File: src/rtl/vga_sync_monitor_pkg.sv
// Shared constants, FSM state encoding and small arithmetic helpers for the
// VGA sync monitor. Default timing is 640x480@60 expressed in 50 MHz clocks.
package vga_sync_monitor_pkg;

    localparam int H_TOTAL_DEF     = 1600;
    localparam int H_SYNC_DEF      = 192;
    localparam int V_TOTAL_DEF     = 525;
    localparam int V_SYNC_DEF      = 2;
    localparam int TOL_DEF         = 4;
    localparam int LOCK_FRAMES_DEF = 2;

    localparam logic [11:0] HCNT_MAX = 12'hFFF;
    localparam logic [9:0]  VCNT_MAX = 10'h3FF;
    localparam logic [7:0]  ERR_MAX  = 8'hFF;

    typedef enum logic [1:0] {
        ST_SEARCH = 2'd0,
        ST_TRACK  = 2'd1,
        ST_LOCKED = 2'd2
    } state_e;

    function automatic logic [11:0] sat_inc12(input logic [11:0] v);
        return (v == HCNT_MAX) ? v : v + 12'd1;
    endfunction

    function automatic logic [9:0] sat_inc10(input logic [9:0] v);
        return (v == VCNT_MAX) ? v : v + 10'd1;
    endfunction

    function automatic logic [7:0] sat_inc8(input logic [7:0] v);
        return (v == ERR_MAX) ? v : v + 8'd1;
    endfunction

    // |meas - nominal| > tol, evaluated in 13-bit signed so a short
    // measurement cannot wrap into a large positive difference.
    function automatic logic out_of_tol(input logic [11:0] meas,
                                        input logic [11:0] nominal,
                                        input logic [11:0] tol);
        logic signed [12:0] diff;
        logic signed [12:0] mag;
        diff = $signed({1'b0, meas}) - $signed({1'b0, nominal});
        mag  = (diff < 0) ? -diff : diff;
        return mag > $signed({1'b0, tol});
    endfunction

endpackage

File: src/rtl/vga_sync_edge.sv
// Brings one asynchronous active-low sync line into the clock domain and
// flags its falling and rising edges. Flops idle high so reset looks like
// an inactive sync rather than a fresh pulse.
module vga_sync_edge (
    input  logic clk,
    input  logic rst,
    input  logic async_in,
    output logic fall,
    output logic rise
);

    logic meta_q, meta_d;
    logic sync_q, sync_d;
    logic dly_q,  dly_d;

    // Two-stage synchronizer followed by a one-cycle delay for edge detection.
    always_comb begin
        meta_d = async_in;
        sync_d = meta_q;
        dly_d  = sync_q;
    end

    // Synchronizer and delay registers, reset to the idle-high level.
    always_ff @(posedge clk or posedge rst) begin
        if (rst) begin
            meta_q <= 1'b1;
            sync_q <= 1'b1;
            dly_q  <= 1'b1;
        end else begin
            meta_q <= meta_d;
            sync_q <= sync_d;
            dly_q  <= dly_d;
        end
    end

    assign fall = dly_q & ~sync_q;
    assign rise = ~dly_q & sync_q;

endmodule

File: src/rtl/vga_sync_monitor.sv
// Receive-side VGA timing checker: measures line period, hsync width, lines
// per frame and vsync width, tracks conformance over whole frames and
// declares lock after LOCK_FRAMES consecutive good frames. Also exports the
// live raster position and per-line / per-frame strobes.
module vga_sync_monitor
    import vga_sync_monitor_pkg::*;
#(
    parameter int H_TOTAL     = H_TOTAL_DEF,
    parameter int H_SYNC      = H_SYNC_DEF,
    parameter int V_TOTAL     = V_TOTAL_DEF,
    parameter int V_SYNC      = V_SYNC_DEF,
    parameter int TOL         = TOL_DEF,
    parameter int LOCK_FRAMES = LOCK_FRAMES_DEF
) (
    input  logic        clk50M,
    input  logic        rst,
    input  logic        hsync_in,
    input  logic        vsync_in,
    output logic        locked,
    output logic        line_tick,
    output logic        frame_tick,
    output logic [11:0] hpos,
    output logic [9:0]  vpos,
    output logic [11:0] h_period,
    output logic [11:0] h_width,
    output logic [9:0]  v_lines,
    output logic [9:0]  v_width,
    output logic [7:0]  err_cnt,
    output logic [1:0]  dbg_state
);

    localparam logic [11:0] H_TOTAL_L = 12'(H_TOTAL);
    localparam logic [11:0] H_SYNC_L  = 12'(H_SYNC);
    localparam logic [11:0] TOL_L     = 12'(TOL);
    localparam logic [9:0]  V_TOTAL_L = 10'(V_TOTAL);
    localparam logic [9:0]  V_SYNC_L  = 10'(V_SYNC);
    localparam logic [7:0]  LOCK_L    = 8'(LOCK_FRAMES);

    logic h_fall, h_rise, v_fall, v_rise;

    vga_sync_edge u_hsync_edge (
        .clk      (clk50M),
        .rst      (rst),
        .async_in (hsync_in),
        .fall     (h_fall),
        .rise     (h_rise)
    );

    vga_sync_edge u_vsync_edge (
        .clk      (clk50M),
        .rst      (rst),
        .async_in (vsync_in),
        .fall     (v_fall),
        .rise     (v_rise)
    );

    // Measurement state
    logic [11:0] h_cnt_q, h_cnt_d;
    logic [11:0] h_period_q, h_period_d;
    logic [11:0] h_width_q, h_width_d;
    logic [9:0]  v_cnt_q, v_cnt_d;
    logic [9:0]  v_lines_q, v_lines_d;
    logic [9:0]  vw_cnt_q, vw_cnt_d;
    logic [9:0]  v_width_q, v_width_d;
    logic        bad_q, bad_d;
    logic        line_tick_q, line_tick_d;
    logic        frame_tick_q, frame_tick_d;
    logic        frame_good_q, frame_good_d;

    // Tracking state
    state_e      state_q, state_d;
    logic [7:0]  good_cnt_q, good_cnt_d;
    logic [7:0]  err_cnt_q, err_cnt_d;
    logic        locked_q, locked_d;

    logic [11:0] h_cnt_inc;
    logic [9:0]  lines_now;
    logic        bad_now;

    // Per-edge measurements. The clock count is taken as h_cnt+1 so that the
    // fall-to-fall distance and the fall-to-rise distance are both in whole
    // clocks. An hsync fall landing on a vsync fall belongs to the frame that
    // is ending, so it is folded into the line count and bad flag first.
    always_comb begin
        h_cnt_inc = sat_inc12(h_cnt_q);
        h_cnt_d   = h_fall ? 12'd0 : h_cnt_inc;
        h_period_d = h_fall ? h_cnt_inc : h_period_q;
        h_width_d  = h_rise ? h_cnt_inc : h_width_q;

        bad_now = bad_q
                | (h_fall && out_of_tol(h_cnt_inc, H_TOTAL_L, TOL_L))
                | (h_rise && out_of_tol(h_cnt_inc, H_SYNC_L, TOL_L));

        lines_now = h_fall ? sat_inc10(v_cnt_q) : v_cnt_q;
        v_cnt_d   = v_fall ? 10'd0 : lines_now;
        v_lines_d = v_fall ? lines_now : v_lines_q;

        // vsync width counts hsync falls in [vsync fall, vsync rise)
        vw_cnt_d = vw_cnt_q;
        if (v_fall) begin
            vw_cnt_d = {9'd0, h_fall};
        end else if (h_fall) begin
            vw_cnt_d = sat_inc10(vw_cnt_q);
        end
        v_width_d = v_rise ? vw_cnt_q : v_width_q;

        frame_good_d = !bad_now && (lines_now == V_TOTAL_L) && (v_width_q == V_SYNC_L);
        bad_d        = v_fall ? 1'b0 : bad_now;

        line_tick_d  = h_fall;
        frame_tick_d = v_fall;
    end

    // Measurement registers; all update on the same edge as the tick.
    always_ff @(posedge clk50M or posedge rst) begin
        if (rst) begin
            h_cnt_q      <= '0;
            h_period_q   <= '0;
            h_width_q    <= '0;
            v_cnt_q      <= '0;
            v_lines_q    <= '0;
            vw_cnt_q     <= '0;
            v_width_q    <= '0;
            bad_q        <= 1'b0;
            line_tick_q  <= 1'b0;
            frame_tick_q <= 1'b0;
            frame_good_q <= 1'b0;
        end else begin
            h_cnt_q      <= h_cnt_d;
            h_period_q   <= h_period_d;
            h_width_q    <= h_width_d;
            v_cnt_q      <= v_cnt_d;
            v_lines_q    <= v_lines_d;
            vw_cnt_q     <= vw_cnt_d;
            v_width_q    <= v_width_d;
            bad_q        <= bad_d;
            line_tick_q  <= line_tick_d;
            frame_tick_q <= frame_tick_d;
            frame_good_q <= frame_good_d;
        end
    end

    // Lock tracker, driven by the registered frame verdict so it reacts one
    // cycle after frame_tick. A saturated line counter means hsync has gone
    // away and overrides any frame verdict.
    always_comb begin
        state_d    = state_q;
        good_cnt_d = good_cnt_q;
        err_cnt_d  = err_cnt_q;
        if (h_cnt_q == HCNT_MAX) begin
            state_d    = ST_SEARCH;
            good_cnt_d = 8'd0;
            if (state_q == ST_LOCKED) begin
                err_cnt_d = sat_inc8(err_cnt_q);
            end
        end else if (frame_tick_q) begin
            case (state_q)
                ST_SEARCH: begin
                    state_d    = ST_TRACK;
                    good_cnt_d = 8'd0;
                end
                ST_TRACK: begin
                    if (frame_good_q) begin
                        good_cnt_d = sat_inc8(good_cnt_q);
                        if (sat_inc8(good_cnt_q) >= LOCK_L) begin
                            state_d = ST_LOCKED;
                        end
                    end else begin
                        good_cnt_d = 8'd0;
                    end
                end
                ST_LOCKED: begin
                    if (!frame_good_q) begin
                        err_cnt_d  = sat_inc8(err_cnt_q);
                        state_d    = ST_TRACK;
                        good_cnt_d = 8'd0;
                    end
                end
                default: begin
                    state_d    = ST_SEARCH;
                    good_cnt_d = 8'd0;
                end
            endcase
        end
        locked_d = (state_d == ST_LOCKED);
    end

    // Tracker registers.
    always_ff @(posedge clk50M or posedge rst) begin
        if (rst) begin
            state_q    <= ST_SEARCH;
            good_cnt_q <= '0;
            err_cnt_q  <= '0;
            locked_q   <= 1'b0;
        end else begin
            state_q    <= state_d;
            good_cnt_q <= good_cnt_d;
            err_cnt_q  <= err_cnt_d;
            locked_q   <= locked_d;
        end
    end

    assign locked     = locked_q;
    assign line_tick  = line_tick_q;
    assign frame_tick = frame_tick_q;
    assign hpos       = h_cnt_q;
    assign vpos       = v_cnt_q;
    assign h_period   = h_period_q;
    assign h_width    = h_width_q;
    assign v_lines    = v_lines_q;
    assign v_width    = v_width_q;
    assign err_cnt    = err_cnt_q;
    assign dbg_state  = state_q;

endmodule

File: config.mk
export PLATFORM = asap7
export DESIGN_NAME = vga_sync_monitor
export DESIGN_NICKNAME = d
export VERILOG_FILES = /design/src/rtl/vga_sync_monitor_pkg.sv /design/src/rtl/vga_sync_edge.sv /design/src/rtl/vga_sync_monitor.sv
export SDC_FILE = /design/constraint.sdc
export NUM_CORES = 1
export LEC_CHECK = 0
export BUFFER_PORTS_ARGS = -buffer_cell BUFx2_ASAP7_75t_R
export CAP_MARGIN = 20
export CORE_ASPECT_RATIO = 0.75
export CORE_UTILIZATION = 55
export CORNER = TC
export DETAILED_ROUTE_END_ITERATION = 16
export HOLD_SLACK_MARGIN = 5.0
export PLACE_DENSITY = 0.78
export SYNTH_ARGS = -nofsm -noshare
export SYNTH_HDL_FRONTEND = slang
export SYNTH_SLANG_ARGS = --single-unit
export TNS_END_PERCENT = 30
File: constraint.sdc
# times in ps, capacitances in fF
create_clock -name clk50M -period 605 [get_ports clk50M]
set_input_delay 90.75 -clock clk50M [delete_from_list [all_inputs] [get_ports clk50M]]
set_output_delay 90.75 -clock clk50M [all_outputs]
set_load 2 [all_outputs]
# Word level (Yosys, flattened, before mapping)

Index checks and enable logic that the tools add are counted.

Register bits after elaboration: 105
Output and inout port bits: 79

$add $sub $neg: 9
Magnitude comparators: 5
Equality and inequality tests: 13
Muxes and demuxes: 29
Bitwise operators: 10
Reductions and logical operators: 11

Operator list:

| cell                     | count |
|---|---|
| $mux W8                  | 11 |
| $mux W10                 | 6 |
| $eq A10 B10 Y1 const B   | 3 |
| $gt A13 B4 Y1 const B    | 2 |
| $lt A13 B1 Y1 const B    | 2 |
| $mux W13                 | 2 |
| $neg A13 Y13             | 2 |
| $mux W12                 | 2 |
| $add A10 B1 Y10 const B  | 2 |
| $add A8 B1 Y8 const B    | 2 |
| $eq A8 B8 Y1 const B     | 2 |
| $pmux W8 S2              | 1 |
| $sub A12 B11 Y13 const B | 1 |
| $sub A12 B8 Y13 const B  | 1 |
| $add A12 B1 Y12 const B  | 1 |
| $eq A12 B12 Y1 const B   | 1 |
| $eq A10 B2 Y1 const B    | 1 |
| $mux W2                  | 5 |
| $ge A8 B2 Y1 const B     | 1 |
| $pmux W2 S3              | 1 |
| $and A1 B1 Y1            | 4 |
| $eq A2 B2 Y1 const B     | 2 |
| $logic_and A1 B1 Y1      | 4 |
| $not A1 Y1               | 4 |
| 11 further kinds         | 14 |

# Logic depth before layout (Yosys ltp)

Gate-level depths: netlist (run 1).

Depth in word-level cells: 12
Depth in mapped cells: 9

# Hierarchy

Synthesis (run 1) repeated with hierarchy kept, for this count alone.

Cell total of the unflattened synthesis: 573
Area, all modules: 80.934 um^2

By module, submodules not included:

| module           | instances | cells an instance | area an instance (um^2) | seq. area each (um^2) |
|---|---|---|---|---|
| vga_sync_monitor | 1         | 555               | 77.755                  | 37.529 |
| vga_sync_edge    | 2         | 9                 | 1.589                   | 1.137 |

# Worst setup path before layout (run 1)

No wires, ideal clock.

Path kind: register to register
Start point: reg h_cnt_q[3], in the netlist hpos[3]
End point: reg frame_good_q
Setup time: 22.0 ps
Arrival: 334.9 ps
Data required time: 583.0 ps
Slack: 248.1 ps
Cell stages (with the launch flop): 9
Period minus slack after synthesis: 356.9 ps
Cells stage by stage: DFFASRHQNx1 OR4x2 BUFx6f OAI21x1 AND4x1 AND4x1 OA211x2 OA21x2 AND5x2

Cells in the longest elaborated chain, start to end: 12
Elaborated cells between the ends (all ways): 20
Those cells by class: add/sub (5); order compare (4); eq/ne (1); mux (3); bitwise (2); reduce/logical (5)

RTL lines:

| what                                                     | line                       | source |
|---|---|---|
| from (decl)                                              | vga_sync_monitor.sv:58     | `logic [11:0] h_cnt_q, h_cnt_d;` |
| from (signal assigned)                                   | vga_sync_monitor.sv:129    | `h_cnt_q <= h_cnt_d;` |
| $add A12 B1 Y12 / $eq A12 B12 Y1 (equally long branches) | vga_sync_monitor_pkg.sv:23 | `return (v == HCNT_MAX) ? v : v + 12'd1;` |
| $mux W12 *                                               | vga_sync_monitor_pkg.sv:23 |  |
| $sub A12 B11 Y13                                         | vga_sync_monitor_pkg.sv:41 | `diff = $signed({1'b0, meas}) - $signed({1'b0, nominal});` |
| $neg A13 Y13 / $lt A13 B1 Y1 (equally long branches)     | vga_sync_monitor_pkg.sv:42 | `mag = (diff < 0) ? -diff : diff;` |
| $mux W13                                                 | vga_sync_monitor_pkg.sv:42 |  |
| $gt A13 B4 Y1                                            | vga_sync_monitor_pkg.sv:43 | `return mag > $signed({1'b0, tol});` |
| $logic_and A1 B1 Y1                                      | vga_sync_monitor.sv:91     | `\| (h_fall && out_of_tol(h_cnt_inc, H_TOTAL_L, TOL_L))` |
| $or A1 B1 Y1                                             | vga_sync_monitor.sv:91     |  |
| $or A1 B1 Y1 *                                           | vga_sync_monitor.sv:92     | `\| (h_rise && out_of_tol(h_cnt_inc, H_SYNC_L, TOL_L));` |
| $logic_not A1 Y1 *                                       | vga_sync_monitor.sv:107    | `frame_good_d = !bad_now && (lines_now == V_TOTAL_L) && (v_width_q == V_SYNC_L);` |
| $logic_and A1 B1 Y1 * (2 in a row)                       | vga_sync_monitor.sv:107    |  |
| named net frame_good_d                                   | vga_sync_monitor.sv:68     | `logic frame_good_q, frame_good_d;` |
| to (signal assigned)                                     | vga_sync_monitor.sv:139    | `frame_good_q <= frame_good_d;` |
| to (decl)                                                | vga_sync_monitor.sv:68     |  |

Mark *: on every way through the listed nets, which the timed path passes. The rest lies on a longest branch.
A chain may end at the register's enable or synchronous reset.

# Worst setup path after layout (run 1)

Start point: reg h_cnt_q[3], in the netlist hpos[3]
End point: reg good_cnt_q[2]

Cells in the longest elaborated chain, start to end: 3
Elaborated cells between the ends (all ways): 5
Those cells by class: eq/ne (2); mux (1); reduce/logical (2)

RTL lines:

| what                                                                       | line                    | source |
|---|---|---|
| $eq A12 B12 Y1 *                                                           | vga_sync_monitor.sv:150 | `if (h_cnt_q == HCNT_MAX) begin` |
| $ne A3 B3 Y1 (no source line) / $reduce_bool A2 Y1 (equally long branches) | --                      |  |
| $reduce_and A2 Y1 (no source line)                                         | --                      |  |
| to (signal assigned)                                                       | vga_sync_monitor.sv:197 | `good_cnt_q <= good_cnt_d;` |
| to (decl)                                                                  | vga_sync_monitor.sv:72  | `logic [7:0] good_cnt_q, good_cnt_d;` |

Mark *: on every way between the ends. The rest lies on a longest branch, timed or not.

==> flow_metrics.env, run 1 <==
export IMPL_cp_end_kind="register"
export IMPL_drive_above_1_share_pct=28.44
export IMPL_gr_total_overflow=0
export IMPL_path_cells="OR4x2 -> NOR3x1 -> OR5x1 -> INVx1 -> AND3x1 -> AO21x1"
export IMPL_num_rows=38
export IMPL_grt_pass1_vias=5010
export IMPL_path_clk_slew_ps=29
export IMPL_dpl_cell_area_sq_um=90.60
export IMPL_cts_setup_buffers=0
export IMPL_reg2reg_from="hpos[3]$_DFF_PP0_"
export IMPL_dieArea_sq_um=196.7
export IMPL_synthAdderAreaFrac_pct=0
export IMPL_slowest_stage="OR5x1"
export IMPL_ys_ff_latch=105
export IMPL_final_cell_mix="105 x DFFASRHQNx1, 105 x TIEHIx1, 103 x INVx1, 86 x BUFx2, 45 x AO21x1"
export IMPL_ctsHoldBuffers=0
export IMPL_grt_start_max_net_pins=63
export IMPL_synth_simple_area_share_pct=21.40
export IMPL_synth_area_per_cell_sq_um=0.1442
export IMPL_cellPowerDensity_nw_per_um2=4066
export IMPL_first_iter_violations=177
export IMPL_required_ps=654
export IMPL_drv_slew=0
export IMPL_slew_headroom_pct=39.49
export IMPL_hold_start="vsync_in"
export IMPL_via_per_inst=6.986
export IMPL_yosys_warnings=1
export IMPL_ff2ff_path_depth=6
export IMPL_final_area_sq_um=92.16
export IMPL_hold_viol=0
export IMPL_netlist_cell_type_count=43
export IMPL_drtPass1Iterations=4
export IMPL_hpwlAfterDp_mm=1.129
export IMPL_grt_pass1_wl_mm=2.425
export IMPL_hold_path_end="u_vsync_edge.meta_q$_DFF_PP1_"
export IMPL_ioPinCount=83
export IMPL_regArea_sq_um=39.80
export IMPL_syn_to_final_growth_pct=16.24
export IMPL_max_stage_delay_ps=98
export IMPL_die_h_um=12.40
export IMPL_core_region_area_sq_um=141.8
export IMPL_wl_mm=1.530
export IMPL_hold_path_depth=1
export IMPL_finalCritPeriodShare_pct=67.15
export IMPL_worst_slew_pin_slew_ps=193.6
export IMPL_cts_root_buf="BUFx4"
export IMPL_synth_xor_area_share_pct=3.255
export IMPL_reg2reg_slack_ps=199
export IMPL_status="finished, final reports clean"
export IMPL_syn_cell_area_sq_um=79.29
export IMPL_critPathLaunchType="register"
export IMPL_cts_tree="done"
export IMPL_cts_max_path_buffers=2
export IMPL_crit_type="register to register"
export IMPL_setup_viol=0
export IMPL_initial_utilization_pct=55.90
export IMPL_synth_comb_area_leader="simple AND/OR/NAND/NOR gates"
export IMPL_cts_resized=0
export IMPL_rsz0062_at_grt="false"
export IMPL_grtUsageTotal_pct=9.625
export IMPL_die_x_um=15.86
export IMPL_clk_latency_ps=68
export IMPL_multi_input_area_sq_um=33.05
export IMPL_nFillCells=770
export IMPL_worst_ep_arrival_time_ps=456
export IMPL_routabilityCongestion=0.6114
export IMPL_antenna_cells=0
export IMPL_route_detailed_drc=0
export IMPL_ys_seq_area_share_pct=50.20
export IMPL_synthArstFlopShare_pct=100.0
export IMPL_setup_tns_ps=0
export IMPL_ys_flop_type="DFFASRHQNx1"
export IMPL_synth_compound_gate_area_share_pct=17.03
export IMPL_numCtsBuffers=9
export IMPL_maxCapViolations=0
export IMPL_io_buffers=82
export IMPL_fin_util_pct=64.98
export IMPL_synthCells=550
export IMPL_cts_sinks=105
export IMPL_fin_skew_ps=6.477
export IMPL_crit_fanout=15
export IMPL_fin_crit_ps=406.2
export IMPL_wire_per_inst_um=1.887
export IMPL_drtAntennaViolNets=0
export IMPL_htreeDepth=3
export IMPL_max_freq_mhz=2462
export IMPL_min_path_type="input pin to register"
export IMPL_final_nets=734
export IMPL_timing_rr_end="good_cnt_q[2]$_DFFE_PP0P_"
export IMPL_routed_via_count=5666
export IMPL_p_leak_nw=65.68
export IMPL_ir_worst_vdd_v=0.001734
## metrics by stage
step           power, mW  cells  hold slack (ps)  worst slack (ps)
2_1_floorplan     0.2476    654            46.63             105.4
3_3_place_gp      0.2723    795            46.85             214.4
3_5_place_dp      0.2735    795            47.18             205.6
4_1_cts           0.3771    811            19.19             203.3
5_1_grt           0.3885    811            15.09             184.3
6_report          0.3747    811            21.36             198.8
## flip-flops by register name, summed over array words and instances (netlist names), 2 cells and up
signal	cells
h_period	12
h_width	12
hpos	12
v_lines	10
v_width	10
vpos	10
vw_cnt_q	10
err_cnt	8
good_cnt_q	8
dbg_state	2
## worst max-delay path: cells and delay by family (launching register included)
kind | cells | cell delay, ps
flops | 1 | 85
compound gates | 1 | 17
buf+inv | 1 | 48
simple gates | 4 | 233
## synth_stat cells (all sizes together), types with 2 or more instances
cell | count | share of area [%]
AOI21 | 16 | 2.4
NAND2 | 19 | 2.2
BUF | 20 | 2.2
AND4 | 6 | 0.77
NOR2 | 23 | 2.5
OR4 | 14 | 1.8
OAI21 | 18 | 2.6
NOR3 | 5 | 1.2
AND3 | 30 | 3.3
AND5 | 7 | 1.3
AO32 | 2 | 0.29
OA21 | 30 | 3.9
OR2 | 7 | 0.77
AO21 | 46 | 5.1
OR5 | 3 | 0.44
INV | 105 | 5.8
AND2 | 38 | 4.2
OA31 | 2 | 0.55
OA211 | 5 | 0.74
DFFASRHQN | 105 | 50
XNOR2 | 15 | 3.1
OR3 | 24 | 2.7
## power by group
part,internal (mW),switching [mW]
Sequential,0.159,0.0140
Clock,0.0416,0.0643
Combinational,0.0431,0.0530
## metal layers
| metal | routed length [um] | track usage [%] |
|---|---|---|
| M2 | 569 | 23.04 |
| M3 | 715 | 18.04 |
| M4 | 180 | 3.891 |
| M5 | 64 | 2.790 |
| M6 | 0 | 0 |
| M7 | 0 | 0 |
## final cells by class
| cell class | count | share of cell area, % |
|---|---|---|
| Sequential cell | 105 | 43.19 |
| Clock inverter | 2 | 0.1582 |
| Multi-Input combinational cell | 319 | 35.86 |
| Timing Repair Buffer | 85 | 6.834 |
| Clock buffer | 14 | 1.535 |
| Inverter | 105 | 5.031 |
| Tap cell | 76 | 2.405 |
| Tie cell | 105 | 4.983 |
## cell families after synthesis
group                  Yosys count
buffers and inverters          125
AND/OR/NAND/NOR                177
AO/OA/AOI/OAI                  126
XOR/XNOR                        16
other                            1
flip-flops                     105
## worst max-delay path by stage
| stage | to | start | depth (start not counted) |
|---|---|---|---|
| global placement | err_cnt[5]$_DFFE_PP0P_ | hpos[3]$_DFF_PP0_ | 7 |
| global route | good_cnt_q[2]$_DFFE_PP0P_ | hpos[3]$_DFF_PP0_ | 6 |
| detailed placement | err_cnt[5]$_DFFE_PP0P_ | hpos[3]$_DFF_PP0_ | 7 |
| finish | good_cnt_q[2]$_DFFE_PP0P_ | hpos[3]$_DFF_PP0_ | 6 |
| floorplan | u_hsync_edge.dly_d$_DFF_PP1_ | rst | 1 |
| CTS | err_cnt[4]$_DFFE_PP0P_ | hpos[3]$_DFF_PP0_ | 7 |
Power figures use the tool's default switching activity.
==> inputs of run 2 (changes only) <==
==> constraint.sdc (replaced) <==
# times in ps, capacitances in fF
create_clock -name clk50M -period 430 [get_ports clk50M]
set_input_delay 64.5 -clock clk50M [delete_from_list [all_inputs] [get_ports clk50M]]
set_output_delay 64.5 -clock clk50M [all_outputs]
set_load 2 [all_outputs]
==> flow_metrics.env, run 2 (same netlist as run 1, synthesis figures left out) <==
export IMPL_final_cell_mix="105 x DFFASRHQNx1, 105 x TIEHIx1, 103 x INVx1, 86 x BUFx2, 45 x AO21x1"
export IMPL_reg2reg_slack_ps=23
export IMPL_cellPowerDensity_nw_per_um2=5766
export IMPL_cts_resized=0
export IMPL_path_clk_slew_ps=33
export IMPL_max_freq_mhz=2459
export IMPL_cp_end_kind="register"
export IMPL_critPathLaunchType="register"
export IMPL_num_rows=38
export IMPL_first_iter_violations=170
export IMPL_wl_mm=1.535
export IMPL_setup_tns_ps=0
export IMPL_drv_slew=0
export IMPL_crit_fanout=15
export IMPL_p_sw_share_pct=37.65
export IMPL_grt_pass1_vias=5152
export IMPL_status="finished, final reports clean"
export IMPL_die_h_um=12.40
export IMPL_numCtsBuffers=9
export IMPL_grt_pass1_wl_mm=2.492
export IMPL_required_ps=481
export IMPL_power_clock_fraction_pct=29.0
export IMPL_cts_sinks=105
export IMPL_worst_slew_pin_slew_ps=205.5
export IMPL_via_per_inst=6.950
export IMPL_htreeDepth=3
export IMPL_comb_power_share_pct=26.2
export IMPL_p_switching_mw=0.2024
export IMPL_hold_viol=0
export IMPL_grt_start_max_net_pins=62
export IMPL_cts_tree="done"
export IMPL_seqPwrFrac_pct=44.7
export IMPL_routed_via_count=5720
export IMPL_die_x_um=15.86
export IMPL_cts_max_path_buffers=2
export IMPL_p_leak_nw=67.50
export IMPL_hpwlAfterDp_mm=1.142
export IMPL_ctsHoldBuffers=3
export IMPL_setup_viol=0
export IMPL_route_detailed_drc=0
export IMPL_dieArea_sq_um=196.7
export IMPL_drtAntennaViolNets=0
export IMPL_core_region_area_sq_um=141.8
export IMPL_final_nets=746
export IMPL_routabilityCongestion=0.6036
export IMPL_syn_to_final_growth_pct=17.64
export IMPL_min_path_type="input pin to register"
export IMPL_grtUsageTotal_pct=9.880
export IMPL_worst_ep_arrival_time_ps=458
export IMPL_internal_power_mw=0.3352
export IMPL_initial_utilization_pct=55.90
export IMPL_clk_latency_ps=70
export IMPL_gr_total_overflow=0
export IMPL_maxCapViolations=0
export IMPL_rsz0062_at_grt="false"
export IMPL_ioPinCount=83
export IMPL_cts_root_buf="BUFx4"
export IMPL_wire_per_inst_um=1.865
export IMPL_fin_skew_ps=6.923
export IMPL_io_buffers=82
export IMPL_crit_type="register to register"
export IMPL_antenna_cells=0
export IMPL_drive_above_1_share_pct=29.59
export IMPL_fin_util_pct=65.76
export IMPL_cts_setup_buffers=0
export IMPL_ir_worst_vdd_v=0.002023
export IMPL_finalCritPeriodShare_pct=94.56
export IMPL_drtPass1Iterations=4
export IMPL_slew_headroom_pct=35.78
export IMPL_fin_crit_ps=406.6
run 2: cell types whose count changed in the layout (fill, tap and decap cells not counted), sizes merged:
cell	change
BUF	+7
INV	+5
run 2: metal layers:
metal  up-vias  wire length (um)  track usage [%]
M7           -                 0                0
M5           0                57            2.897
M6           0                 0                0
M3         392               730            18.66
M1        2079                 -                -
M4          67               180            3.830
M2        3182               566            23.64
run 2: power by group through the flow:
stage	clock (mW)	sequential [mW]	combinational, mW
floorplan	0	0.246	0.102
finish	0.156	0.241	0.141
detailed placement	0	0.247	0.140
CTS	0.158	0.240	0.142
global route	0.166	0.242	0.149
global placement	0	0.246	0.140
run 2: critical path, cell delays in order, from the launching register on:
cell and delay (ps):
DFFASRHQNx1 84, OR4x2 81, OR3x2 69, AO21x2 45, NOR3x2 24, NAND2x2 18
OR3x1 33, XNOR2x2 29
run 2: layout make-up:
class                      count  area, sq um
clock buffer                   9       0.9185
timing repair buffer          97        7.290
clock inverter                 7       0.7582
fill                         763        48.57
tie                          105        4.593
sequential                   105        39.80
tap                           76        2.216
multi-input combinational    319        33.05
inverter                     105        4.636
run 2: path summary, 6_finish.rpt:
check                                               from                             to  depth (start not counted)
setup / recovery                       hpos[2]$_DFF_PP0_         err_cnt[4]$_DFFE_PP0P_                          7
hold / removal                                  hsync_in  u_hsync_edge.meta_q$_DFF_PP1_                          3
setup reg to reg                       hpos[2]$_DFF_PP0_         err_cnt[4]$_DFFE_PP0P_                          7
hold reg to reg            u_hsync_edge.meta_q$_DFF_PP1_   u_hsync_edge.dly_d$_DFF_PP1_                          1
max in group asynchronous                            rst         h_width[8]$_DFFE_PP0P_                          3
min in group asynchronous                            rst              vpos[3]$_DFF_PP0_                          2
run 2: per-stage QoR:
step / power (mW) / instances / worst slack (ps) / hold slack [ps] / area [sq um]
floorplan: 0.3481 / 654 / 73.10 / 46.63 / 83.85
global placement: 0.3860 / 803 / 41.53 / 47.16 / 91.30
detailed placement: 0.3877 / 803 / 34.92 / 47.27 / 91.30
CTS: 0.5405 / 822 / 28.91 / 5.986 / 93.20
global route: 0.5571 / 823 / 14.39 / 16.85 / 93.27
finish: 0.5377 / 823 / 23.40 / 22.87 / 93.27
